### src/rtl/hazard_scoreboard.sv
// Per-register countdown hazard scoreboard for the 5-stage MIPS core.
// Detects RAW and HI/LO hazards for the D stage, starts the MDU and counts stall cycles.
module hazard_scoreboard #(
    parameter int NREG     = 32,
    parameter int AW       = 5,
    parameter int TW       = 2,
    parameter int ZERO_REG = 1,
    parameter int MULT_LAT = 5,
    parameter int DIV_LAT  = 10,
    parameter int MDW      = 4,
    parameter int CNT_W    = 16
) (
    input  logic             clk,
    input  logic             reset,
    input  logic             d_valid,
    input  logic [AW-1:0]    d_rs,
    input  logic [AW-1:0]    d_rt,
    input  logic [TW-1:0]    d_tuse_rs,
    input  logic [TW-1:0]    d_tuse_rt,
    input  logic             d_wr_en,
    input  logic [AW-1:0]    d_wr_addr,
    input  logic [TW-1:0]    d_tnew,
    input  logic             d_md,
    input  logic             d_div,
    input  logic             d_hilo_use,
    input  logic             ext_stall,
    input  logic             clr,
    output logic             stall,
    output logic             md_start,
    output logic             md_busy,
    output logic [CNT_W-1:0] stall_cycles
);

    localparam logic [TW-1:0]    TUSE_NONE = '1;
    localparam logic [MDW-1:0]   MULT_LOAD = MDW'(MULT_LAT);
    localparam logic [MDW-1:0]   DIV_LOAD  = MDW'(DIV_LAT);
    localparam logic [CNT_W-1:0] CNT_MAX   = '1;

    logic [TW-1:0]  sb      [NREG];
    logic [TW-1:0]  sb_next [NREG];
    logic [MDW-1:0] md_cnt;
    logic           rs_haz;
    logic           rt_haz;
    logic           md_haz;
    logic           issue;
    logic           sb_write;

    // A source whose Tuse is all-ones is not read, so it can never hazard.
    always_comb begin
        rs_haz   = (d_tuse_rs != TUSE_NONE) && (sb[d_rs] > d_tuse_rs);
        rt_haz   = (d_tuse_rt != TUSE_NONE) && (sb[d_rt] > d_tuse_rt);
        md_busy  = (md_cnt != '0);
        md_haz   = d_hilo_use && md_busy;
        stall    = d_valid && (rs_haz || rt_haz || md_haz);
        issue    = d_valid && !stall && !ext_stall;
        md_start = issue && d_md;
        sb_write = issue && d_wr_en && !((ZERO_REG != 0) && (d_wr_addr == '0));
    end

    // Producers keep advancing while D is stalled, so decrement regardless of stall.
    always_comb begin
        for (int i = 0; i < NREG; i++) begin
            sb_next[i] = sb[i];
            if (clr) begin
                sb_next[i] = '0;
            end else if (!ext_stall) begin
                if (sb[i] != '0) begin
                    sb_next[i] = sb[i] - TW'(1);
                end
                if (sb_write && (d_wr_addr == AW'(i))) begin
                    sb_next[i] = d_tnew;
                end
            end
        end
    end

    always_ff @(posedge clk or negedge reset) begin
        if (!reset) begin
            for (int i = 0; i < NREG; i++) begin
                sb[i] <= '0;
            end
        end else begin
            for (int i = 0; i < NREG; i++) begin
                sb[i] <= sb_next[i];
            end
        end
    end

    // md_start is only possible without ext_stall, so the load wins over the hold.
    always_ff @(posedge clk or negedge reset) begin
        if (!reset) begin
            md_cnt <= '0;
        end else if (md_start) begin
            md_cnt <= d_div ? DIV_LOAD : MULT_LOAD;
        end else if (!ext_stall && md_busy) begin
            md_cnt <= md_cnt - MDW'(1);
        end
    end

    always_ff @(posedge clk or negedge reset) begin
        if (!reset) begin
            stall_cycles <= '0;
        end else if (stall && !ext_stall && (stall_cycles != CNT_MAX)) begin
            stall_cycles <= stall_cycles + CNT_W'(1);
        end
    end

endmodule

### config.mk
export PLATFORM = asap7
export DESIGN_NAME = hazard_scoreboard
export DESIGN_NICKNAME = d
export VERILOG_FILES = /design/src/rtl/hazard_scoreboard.sv
export SDC_FILE = /design/constraint.sdc
export NUM_CORES = 1
export LEC_CHECK = 0
export BUFFER_PORTS_ARGS = -buffer_cell BUFx2_ASAP7_75t_R
export CAP_MARGIN = 20
export CORE_ASPECT_RATIO = 0.8
export CORE_MARGIN = 1
export CORE_UTILIZATION = 56
export CORNER = BC
export CTS_CLUSTER_SIZE = 8
export DETAILED_ROUTE_END_ITERATION = 10
export PLACE_DENSITY = 0.79
export SYNTH_ARGS = -nofsm -noshare
export SYNTH_HDL_FRONTEND = slang
export SYNTH_SLANG_ARGS = --single-unit
### constraint.sdc
# times in ps, capacitances in fF
create_clock -name clk -period 330 [get_ports clk]
set_clock_uncertainty 20 [all_clocks]
set_input_delay 49.5 -clock clk [delete_from_list [all_inputs] [get_ports clk]]
set_output_delay 49.5 -clock clk [all_outputs]
set_load 2 [all_outputs]
After elaboration in Yosys (flattened, before gate mapping)
Cells that the tools add are included.
{ "totals": {"output_inout_bits": 19, "register_bits": 84, "input_bits": 30} }
{ "classes": {"magnitude_cmp": 4, "mux": 137, "reduce_logical": 148, "eq_ne": 35, "bitwise_logic": 2, "n_addsub": 34} }
{ "op_table": {"columns": ["cell", "count"], "rows": [
  ["two-way mux 2 bit", 132],
  ["nonzero test 3 bit", 32],
  ["equality test 5 bit, second input constant", 16],
  ["nonzero test 2 bit", 33],
  ["AND reduction 2 bit", 32],
  ["subtractor 2 x 1 -> 2 bit, second input constant", 32],
  ["logical AND 1 bit", 44],
  ["equality test 5 x 4 -> 1 bit, second input constant", 8],
  ["binary-select mux 2 bit (select 5 bit)", 2],
  ["equality test 5 x 3 -> 1 bit, second input constant", 4],
  ["adder 16 x 1 -> 16 bit, second input constant", 1],
  ["!= test 16 bit, second input constant", 1],
  ["greater-or-equal comparator 6 bit, second input constant", 2],
  ["two-way mux 4 bit", 3],
  ["NOT 5 -> 6 bit", 2],
  ["equality test 5 x 2 -> 1 bit, second input constant", 2],
  ["equality test 5 x 1 -> 1 bit, second input constant", 1],
  ["zero test 5 bit", 1],
  ["> comparator 2 bit", 2],
  ["!= test 2 bit, second input constant", 2],
  ["nonzero test 4 bit", 1],
  ["subtractor 4 x 1 -> 4 bit, second input constant", 1],
  ["zero test 1 bit", 3],
  ["logical OR 1 bit", 2],
  ["!= test 2 x 1 -> 1 bit, second input constant", 1]
]} }

Depth between registers and ports, before layout
Gate-level depths: netlist of the first run.
{ "depth": {"ltp_word": 18, "depth_mapped": 14, "mapped_depth_nobuf": 9} }

Least setup slack after synthesis of the first run
No wires, ideal clock.
{ "synth_path": {"kind": "input -> output", "startpoint": "input port d_rs[1]", "endpoint": "output port md_start", "t_arrival_ps": 279.4, "stages": 11, "n_path_buf": 3, "setup_slack_ps": -18.9, "path_cell_list": "BUFx6f BUFx12f NAND2x1 OA211x2 OR3x1 AO33x2 OR3x1 AO221x1 OR5x1 BUFx2 INVx1"} }
{ "synth_via": {"elab_chain_len": 13} }
{ "synth_rtl": {"columns": ["item", "line_no", "text"], "rows": [
  ["start: declaration", "16", "input logic [AW-1:0] d_rs,"],
  ["NOT 5 -> 6 bit (not written as such)", "50", "rs_haz = (d_tuse_rs != TUSE_NONE) && (sb[d_rs] > d_tuse_rs);"],
  ["binary-select mux 2 bit (select 5 bit)", "50", null],
  ["two-way mux 2 bit (not written as such) (2 in a row)", "50", null],
  ["> comparator 2 bit", "50", null],
  ["logical AND 1 bit", "50", null],
  ["logical OR 1 bit (2 in a row)", "54", "stall = d_valid && (rs_haz || rt_haz || md_haz);"],
  ["logical AND 1 bit", "54", null],
  ["zero test 1 bit", "55", "issue = d_valid && !stall && !ext_stall;"],
  ["logical AND 1 bit (2 in a row)", "55", null],
  ["logical AND 1 bit", "56", "md_start = issue && d_md;"],
  ["end: declaration", "29", "output logic md_start,"]
]} }
Every way passes these cells. The select of a mux whose other input is x is not followed.

Worst setup path after layout of the first run
{ "layout_path": {"startpoint": "register sb[17] in the netlist's numbering", "endpoint": "output port md_start"} }
{ "layout_via": {"elab_chain_len": 12, "word_cells_on_any_way": 17, "cone_classes": "order compare (2); mux (6); reduce/logical (9)"} }
{ "layout_rtl": {"columns": ["item", "line_no", "text"], "rows": [
  ["start: declaration", "39", "logic [TW-1:0] sb [NREG];"],
  ["start signal: indexed assignment", "84", "sb[i] <= sb_next[i];"],
  ["binary-select mux 2 bit (select 5 bit) (on tied branches)", "50, 51", null],
  ["two-way mux 2 bit (on tied branches) (2 in a row)", "50, 51", null],
  ["> comparator 2 bit (on tied branches)", "50, 51", null],
  ["logical AND 1 bit (on tied branches)", "50, 51", null],
  ["logical OR 1 bit * (2 in a row)", "54", null],
  ["logical AND 1 bit *", "54", null],
  ["zero test 1 bit *", "55", null],
  ["logical AND 1 bit * (2 in a row)", "55", null],
  ["logical AND 1 bit *", "56", null]
]} }
Every way passes the cells marked *; elsewhere a longest branch is shown, timed or not. The select of a mux whose other input is x is not followed.

==> results of run 1 <==
-- flip-flops by register name, indices dropped and copies added (netlist names) --
signal / flops
stall_cycles: 16
md_cnt: 4
sb: 64
-- report_power, final --
group	internal, mW	leakage [nW]	switching (mW)	total (mW)
logic	0.162	55.8	0.169	0.331
registers	0.288	8.82	0.0304	0.319
clock network	0.134	1.54	0.138	0.272
-- cell usage after synthesis (all sizes together) --
| cell | instances |
|---|---|
| AO221 | 26 |
| MAJ | 2 |
| XNOR2 | 14 |
| OA211 | 88 |
| OAI21 | 8 |
| AND4 | 25 |
| AO21 | 24 |
| OR5 | 6 |
| AO33 | 3 |
| AOI211 | 2 |
| BUF | 56 |
| DFFASRHQN | 84 |
| NOR2 | 24 |
| OR2 | 3 |
| AOI21 | 8 |
| INV | 106 |
| AND3 | 21 |
| TIEHI | 1 |
| OR3 | 54 |
| AND2 | 33 |
| AO22 | 6 |
| OA33 | 2 |
| OA21 | 46 |
| NAND2 | 97 |
| AOI221 | 2 |
| OR4 | 13 |
| NAND3 | 1 |
| AO32 | 22 |
| AO222 | 1 |
-- cell type report --
| cell class | instances | area [um2] |
|---|---|---|
| Tie cell | 84 | 3.67 |
| Fill cell | 924 | 57.3 |
| Clock buffer | 14 | 1.75 |
| Sequential cell | 84 | 31.8 |
| Timing Repair Buffer | 136 | 12.6 |
| Tap cell | 86 | 2.51 |
| Clock inverter | 2 | 0.175 |
| Multi-Input combinational cell | 531 | 55.3 |
| Inverter | 106 | 4.68 |
-- what timing repair did --
item | in CTS | in global routing
endpoints found under the hold margin | 13 | 1
pin swaps | 12 | 19
setup buffers | 5 | 7
endpoints found under the setup margin | 2 | 14
hold buffers | 1 | 1
gates resized for setup | 3 | 16
gates cloned | 0 | 9
-- critical path: stages, from the launching register on --
cell         delay [ps]
DFFASRHQNx1          55
NAND2x1               8
OA211x2              27
OR3x1                24
AO33x2               30
AO221x1              24
MAJx2                23
OR5x1                38
INVx2                 7
BUFx3                13
-- per-layer routing --
| layer | part of all wire | vias to the layer above |
|---|---|---|
| M1 | - | 3062 |
| M5 | 0.016 | 2 |
| M4 | 0.21 | 61 |
| M3 | 0.44 | 956 |
| M7 | 0 | - |
| M6 | 0.00076 | 0 |
| M2 | 0.33 | 4580 |
-- cell families (layout without fill, tap and decap cells) --
logic type,count (synthesis),in the layout,share of synthesized area
and+or+nand+nor,277,277,0.259
AOI/OAI and AO/OA,238,238,0.287
buffers and inverters,162,258,0.0989
DFF,84,84,0.329
xor gates and xnor gates,14,14,0.0232
adders and majority gates,2,2,0.00271
other,1,84,0.000452
-- stage by stage --
step                      instances  setup TNS [ps]
after floorplan                 861           -93.6
after global placement         1004           -1808
after detailed placement       1004           -1943
after CTS                      1026           -63.2
after global routing           1043            -451
final                          1043            -268
-- worst paths after layout --
path | start | end | slack [ps] | cells after the start
min in group asynchronous | reset | sb[10] | 12 | 3
max reg2reg | sb[17] | sb[26] | -11 | 11
max | sb[17] | md_start | -40 | 9
max in group asynchronous | reset | sb[24] | 205 | 4
min | d_div | md_cnt[2] | 3 | 3
min reg2reg | stall_cycles[14] | stall_cycles[14] | 22 | 1
==> results_dict.tcl, run 1 <==
set metrics [dict create \
    tightestPinTransition_ps 190 \
    syn2layout_area_growth_pct 16.4 \
    startpoint_type "register" \
    fp.dieW_um 16.7 \
    diodes 0 \
    setup_violations 43 \
    grtUsageTotal 0.130 \
    cts_sinks 84 \
    worstPathArrival_ps 300 \
    synth_area_leader_cell "DFFASRHQNx1" \
    criticalPathCategory "reg -> out" \
    grt_setup_unrepaired "true" \
    die_area_um2 230 \
    synth-seq-cells 84 \
    htree_levels 3 \
    initial_utilization 0.569 \
    synth_cells 778 \
    numCtsBuffers 9 \
    drt_wl_total_mm 2.63 \
    fin_crit_sh 1.12 \
    critPathMaxFanout 3 \
    grt_max_degree 74 \
    final_cell_mix "INVx1, NAND2x1, OA211x2" \
    grt-busiest-layer "M2" \
    cp-end-kind "output port" \
    synth_top_area_frac 0.329 \
    final_core_util 0.663 \
    m4_length_um 552 \
    crit_required_ps 261 \
    seq_area_frac_synth 0.329 \
    drv_slew 0 \
    viasPerCell 8.30 \
    fin_crit_ps 370 \
    m2Wirelength_um 877 \
    hold_ws_ps 2.96 \
    synth_area_um2 96.7 \
    ys_types 34 \
    cts_tree "built" \
    layout-drive-gt1-share 0.367 \
    gr-usage-m2 0.337 \
    path_clk_slew_ps 21 \
    p_leak_nw 66.1 \
    io_pins 49 \
    violations "setup timing" \
    placementRows 43 \
    relSlewSlack 0.406 \
    clkLatencyLatePin_ps 51 \
    fp.coreArea_um2 170 \
    cts_root_buf "BUFx4" \
    gp_congestion 0.671 \
    place_ws_ps -33.1 \
    place_area_um2 108 \
    ys_warn_count 1 \
    p_total_mw 0.922 \
    max_freq_mhz 2700 \
    power_density_nw_per_um2 8190 \
    drc 0 \
    hold_class "in -> reg" \
    wl_m3_mm 1.16 \
    overflow 0 \
    status "finished with violations" \
    use_m4 0.0539 \
    antenna_left 0 \
    avgSynthCellArea_um2 0.124 \
    setup_slack_ps -39.9 \
    die_h_um 13.8 \
    dp_hpwl_mm 1.85 \
    layout.nets 982 \
    grt_pass1_vias 7120 \
    synthTopCellsByArea "DFFASRHQNx1, OA211x2, NAND2x1" \
    drt_iter0_drc 325 \
    final_common_cell "INVx1" \
    grt_pass1_wl_mm 3.81 \
    drt_first_pass_iters 4 \
    io_buffer_count 48 \
    ir_worst_vdd_uv 2790 \
    vias 8661 \
    hold_viol 0 \
    clock_path_buffers 2 \
    grt_use_m3 0.231 \
    wire_per_inst_um 2.52 \
    finalInstanceArea_um2 113 \
    drv_cap 0 \
]
No activity file was read; power rests on OpenSTA's default activity.
==> inputs of run 2 (changes only) <==
--- a/config.mk
+++ b/config.mk
@@ -14,6 +14,7 @@
 export CTS_CLUSTER_SIZE = 8
 export DETAILED_ROUTE_END_ITERATION = 10
 export PLACE_DENSITY = 0.79
+export SETUP_SLACK_MARGIN = 10.0
 export SYNTH_ARGS = -nofsm -noshare
 export SYNTH_HDL_FRONTEND = slang
 export SYNTH_SLANG_ARGS = --single-unit
==> results_dict.tcl, run 2 (same netlist as run 1, synthesis figures left out) <==
set metrics [dict create \
    status "finished with violations" \
    violations "setup timing" \
    grt_pass1_wl_mm 3.95 \
    cts_tree "built" \
    initial_utilization 0.569 \
    setup_violations 16 \
    drc 0 \
    gp_congestion 0.695 \
    grt_pass1_vias 7284 \
    regArea_um2 31.8 \
    relSlewSlack 0.153 \
    antenna_left 0 \
    clock_path_buffers 2 \
    drv_slew 0 \
    largest_reg_flops 64 \
    max_freq_mhz 2710 \
    worstPathArrival_ps 300 \
    multi_input_area_um2 55.6 \
    ir_worst_vdd_uv 3130 \
    setup_slack_ps -39.2 \
    cts_root_buf "BUFx4" \
    drv_cap 0 \
    m2Wirelength_um 888 \
    overflow 0 \
    viasPerCell 8.27 \
    hold_viol 0 \
    crit_required_ps 261 \
    drt_iter0_drc 282 \
    tightestPinTransition_ps 271 \
    top_register "sb" \
    reg_top3 "sb (64), stall_cycles (16), md_cnt (4)" \
    numCtsBuffers 9 \
    criticalPathCategory "reg -> out" \
    m4_length_um 525 \
    grt_max_degree 85 \
    io_buffer_count 48 \
    drt_first_pass_iters 4 \
    grt_setup_unrepaired "true" \
    layout-drive-gt1-share 0.374 \
    power_density_nw_per_um2 7810 \
    p_total_mw 0.884 \
    cts_sinks 84 \
    htree_levels 3 \
    layout.nets 986 \
    hold_class "in -> reg" \
    startpoint_type "register" \
    grtUsageTotal 0.135 \
    fin_crit_sh 1.12 \
    diodes 0 \
    cp-end-kind "output port" \
    critPathMaxFanout 4 \
    fin_crit_ps 369 \
    path_clk_slew_ps 20 \
    final_cell_mix "INVx1, NAND2x1, OA211x2" \
    syn2layout_area_growth_pct 17.0 \
    fp.dieW_um 16.7 \
    io_pins 49 \
    vias 8653 \
    final_common_cell "INVx1" \
    fill_cells 925 \
    wire_per_inst_um 2.53 \
    placementRows 43 \
    die_area_um2 230 \
    drt_wl_total_mm 2.65 \
    p_leak_nw 67.4 \
    die_h_um 13.8 \
    dp_hpwl_mm 1.82 \
    place_ws_ps -34.5 \
    wl_m3_mm 1.19 \
    clkLatencyLatePin_ps 50 \
    fp.coreArea_um2 170 \
]
run 2: final timing paths:
kind,start,end,slack [ps],cells after the start
worst max register to register,sb[27],sb[26],-9,10
min in group asynchronous,reset,sb[13],7,4
max in group asynchronous,reset,stall_cycles[15],193,4
worst max-delay path,sb[27],md_start,-39,9
worst min register to register,stall_cycles[14],stall_cycles[14],22,1
worst min-delay path,ext_stall,sb[36],4,3
run 2: stage by stage:
stage,util,hold slack [ps],std cells,instance area (um2),TNS [ps]
final,0.666,4.19,1046,113,-96.6
after global routing,0.666,1.92,1046,113,-202
after CTS,0.657,0.251,1034,112,-65.3
after detailed placement,0.638,22.0,1006,108,-1984
after global placement,0.638,21.9,1006,108,-1868
after floorplan,-,12.6,861,101,-94.0
run 2: final cells by class:
class                   count  share of cell area
multi-input cells         531               0.491
flip-flops and latches     84               0.281
repair buffers            140               0.118
inverters                 106              0.0412
tie cells                  84              0.0325
well taps                  86              0.0222
clock buffers              12              0.0115
clock inverters             3             0.00219
run 2: power by group:
part           internal [mW]  leakage [nW]  switching (mW)
combinational          0.162          57.4           0.170
clock                 0.0988          1.18           0.135
sequential             0.289          8.82          0.0292
total                  0.550          67.4           0.334
run 2: worst max-delay path: stages (launching register included):
cell and delay [ps]:
DFFASRHQNx1 55, NAND2x1 8, OA211x2 26, OR3x1 22
AO33x2 30, OR3x1 22, AO221x2 29, OR5x1 36
INVx2 7, BUFx3 13
run 2: routing by layer:
metal / vias to the layer above / GRT usage / part of all wire
M1: 3069 / - / -
M2: 4617 / 0.345 / 0.34
M3: 913 / 0.245 / 0.45
M4: 52 / 0.0531 / 0.20
M5: 2 / 0.0220 / 0.015
M6: 0 / 0 / 0.0015
M7: - / 0 / 0
run 2: repair_timing:
action / 4_1_cts / 5_1_grt
endpoints found under the setup margin: 31 / 75
hold endpoints to repair: 2 / 9
setup buffers: 6 / 6
pin swaps: 58 / 57
hold buffers: 1 / 2
cloned: 6 / 5
gates resized for setup: 20 / 19
==> inputs of run 3 (changes only) <==
--- a/config.mk
+++ b/config.mk
@@ -5,15 +5,16 @@
 export SDC_FILE = /design/constraint.sdc
 export NUM_CORES = 1
 export LEC_CHECK = 0
+export ABC_AREA = 1
 export BUFFER_PORTS_ARGS = -buffer_cell BUFx2_ASAP7_75t_R
-export CAP_MARGIN = 20
+export CAP_MARGIN = 15
 export CORE_ASPECT_RATIO = 0.8
 export CORE_MARGIN = 1
-export CORE_UTILIZATION = 56
+export CORE_UTILIZATION = 57
 export CORNER = BC
 export CTS_CLUSTER_SIZE = 8
 export DETAILED_ROUTE_END_ITERATION = 10
-export PLACE_DENSITY = 0.79
+export PLACE_DENSITY = 0.8
 export SETUP_SLACK_MARGIN = 10.0
 export SYNTH_ARGS = -nofsm -noshare
 export SYNTH_HDL_FRONTEND = slang
==> results_dict.tcl, run 3 <==
set metrics [dict create \
    cts_tree "built" \
    drt_wl_total_mm 3.88 \
    layout.nets 1584 \
    slowest_delay_ps 56 \
    setup_violations 64 \
    reg2reg_from "sb[31]" \
    synth_xor_area_frac 0.0486 \
    fin_crit_sh 1.07 \
    synth_comb_area_leader "compound AO/OA/AOI/OAI gates" \
    critPathTopFamily "simple AND/OR/NAND/NOR gates" \
    grt_pass1_wl_mm 5.85 \
    syn2layout_area_growth_pct 21.2 \
    drv_slew 0 \
    path_clk_slew_ps 28 \
    fill_cells 1202 \
    gp_congestion 0.609 \
    avgSynthCellArea_um2 0.116 \
    fin_crit_ps 355 \
    tightestPinTransition_ps 149 \
    io_pins 49 \
    clkLatencyLatePin_ps 54 \
    synth_area_um2 148 \
    io_buffer_count 48 \
    synth_common_cells "OAI21x1, NOR2x1, INVx1" \
    viasPerCell 7.54 \
    fp.dieW_um 20.0 \
    path_cells "INVx1 > NAND2x1 > AOI21x1 > NOR3x1 > INVx2 > AOI21x1 > NAND2x1 > AOI21x1 > AOI21x1 > NOR3x2 > BUFx6f > NAND2x2 > NOR2x2 > BUFx3 > BUFx6f > NAND2x2 > NOR2x1 > NOR2x1 > OAI21x1" \
    vias 12554 \
    die_area_um2 329 \
    final_cell_mix "OAI21x1, BUFx3, NOR2x1" \
    max_freq_mhz 2820 \
    status "finished with violations" \
    die_h_um 16.4 \
    p_comb_frac 0.656 \
    crit_path_frequent_cell "AOI21x1" \
    placementRows 53 \
    hold_class "in -> async" \
    synth-seq-cells 84 \
    cts_sinks 84 \
    synth_compound_area_frac 0.320 \
    ir_worst_vdd_uv 3830 \
    p_int_mw 1.44 \
    dp_hpwl_mm 2.79 \
    clock_path_buffers 2 \
    final_common_cell "OAI21x1" \
    setup_tns_ps -966 \
    startpoint "sb[31]" \
    cp-end-kind "register" \
    fp.coreArea_um2 257 \
    drv_cap 0 \
    top_register "sb" \
    grt_setup_unrepaired "true" \
    p_total_mw 2.69 \
    p_leak_nw 108 \
    p_switching_mw 1.25 \
    startpoint_type "register" \
    grt_max_degree 56 \
    synth_cells 1274 \
    relSlewSlack 0.536 \
    crit_required_ps 356 \
    violations "setup timing" \
    ys.flop_type "DFFASRHQNx1" \
    largest_reg_flops 64 \
    yosys.area_share.adder 0 \
    crit_slowest_cell "DFFASRHQNx1" \
    power_density_nw_per_um2 14900 \
    seq_area_frac_synth 0.215 \
    synthTopCellsByArea "DFFASRHQNx1, OAI21x1, NOR2x1" \
    drt_first_pass_iters 4 \
    antenna_left 0 \
    p_seq_frac 0.244 \
    hold_viol 0 \
    grt_pass1_vias 11056 \
    netSwitchingFraction 0.465 \
    synth-simple-area-share 0.314 \
    drc 0 \
    setup_slack_ps -24.5 \
    worstPathArrival_ps 381 \
    diodes 0 \
    ys_types 37 \
    synth_area_leader_cell "DFFASRHQNx1" \
    grtUsageTotal 0.140 \
    layout-drive-gt1-share 0.280 \
    cts_root_buf "BUFx4" \
    overflow 0 \
    reg_top3 "sb (64), stall_cycles (16), md_cnt (4)" \
    criticalPathCategory "reg -> reg" \
    power_frac_clock 0.100 \
    hold_ws_ps 0.884 \
    drt_iter0_drc 273 \
    critPathMaxFanout 7 \
    htree_levels 3 \
    synth_most_common_cell "OAI21x1" \
    initial_utilization 0.577 \
    synthArstFlopShare 1.00 \
    numCtsBuffers 9 \
    cp.buffers_inverters 5 \
    ys_warn_count 1 \
    synth_top_area_frac 0.215 \
    wire_per_inst_um 2.33 \
]
==> run 3: cell count changes in the layout (fill, tap and decap cells not counted), sizes merged, moves of 53 or more <==
cell / delta
NOR2: +150
AO21: +57
OAI21: +190
OA211: -88
NAND2: +57
INV: +56
BUF: +124
AOI21: +110
OR3: -53
==> run 3: cells by family (layout without fill, tap and decap cells) <==
family	count (synthesis)	count (layout)
simple gates	470	470
compound gates	430	430
buf+inv	244	446
flops	84	84
xor+xnor	45	45
other cells	1	84
==> run 3: timing repair <==
item | in CTS | in global routing
setup endpoints to repair | 61 | 84
hold buffers | 2 | 0
pin swaps | 53 | 25
gates cloned | 8 | 0
resized for setup | 62 | 26
endpoints found under the hold margin | 32 | 0
setup buffers | 26 | 8
==> run 3: layout make-up <==
type                       count  area [um2]  area share
sequential                    84        31.8       0.177
inverter                     163        7.52      0.0418
tie                           84        3.67      0.0204
multi-input combinational    945         105       0.582
clock buffer                   9       0.919     0.00511
timing repair buffer         267        26.3       0.146
clock inverter                 7        1.84      0.0102
tap                          106        3.09      0.0172
==> run 3: final timing paths <==
check | end | slack (ps) | cells past startpoint
setup / recovery | sb[33] | -25 | 19
hold / removal | stall_cycles[11] | 0.9 | 2
setup reg to reg | sb[33] | -25 | 19
hold reg to reg | stall_cycles[15] | 18 | 1
max in group asynchronous | sb[45] | 205 | 3
min in group clk | sb[63] | 4 | 3
==> run 3: per-stage QoR <==
stage | worst slack, ps | area (um2) | std cells | utilization
finish | -24.5 | 180 | 1665 | 0.699
global route | -32.0 | 180 | 1665 | 0.699
CTS | -14.9 | 178 | 1658 | 0.691
detailed placement | -37.5 | 169 | 1607 | 0.656
global placement | -33.0 | 169 | 1607 | 0.656
floorplan | -15.4 | 154 | 1357 | -
==> run 3: per-layer routing <==
layer	GRT usage	routed length (um)
M2	0.341	1300
M3	0.273	1820
M4	0.0520	683
M5	0.0176	81
M6	0	0
M7	0	0
==> run 3: power groups by stage <==
stage / registers (mW) / clock network, mW / logic (mW)
finish: 0.656 / 0.267 / 1.76
global route: 0.659 / 0.278 / 1.82
CTS: 0.649 / 0.266 / 1.72
detailed placement: 0.667 / 0 / 1.64
global placement: 0.665 / 0 / 1.62
floorplan: 0.675 / 0 / 1.28
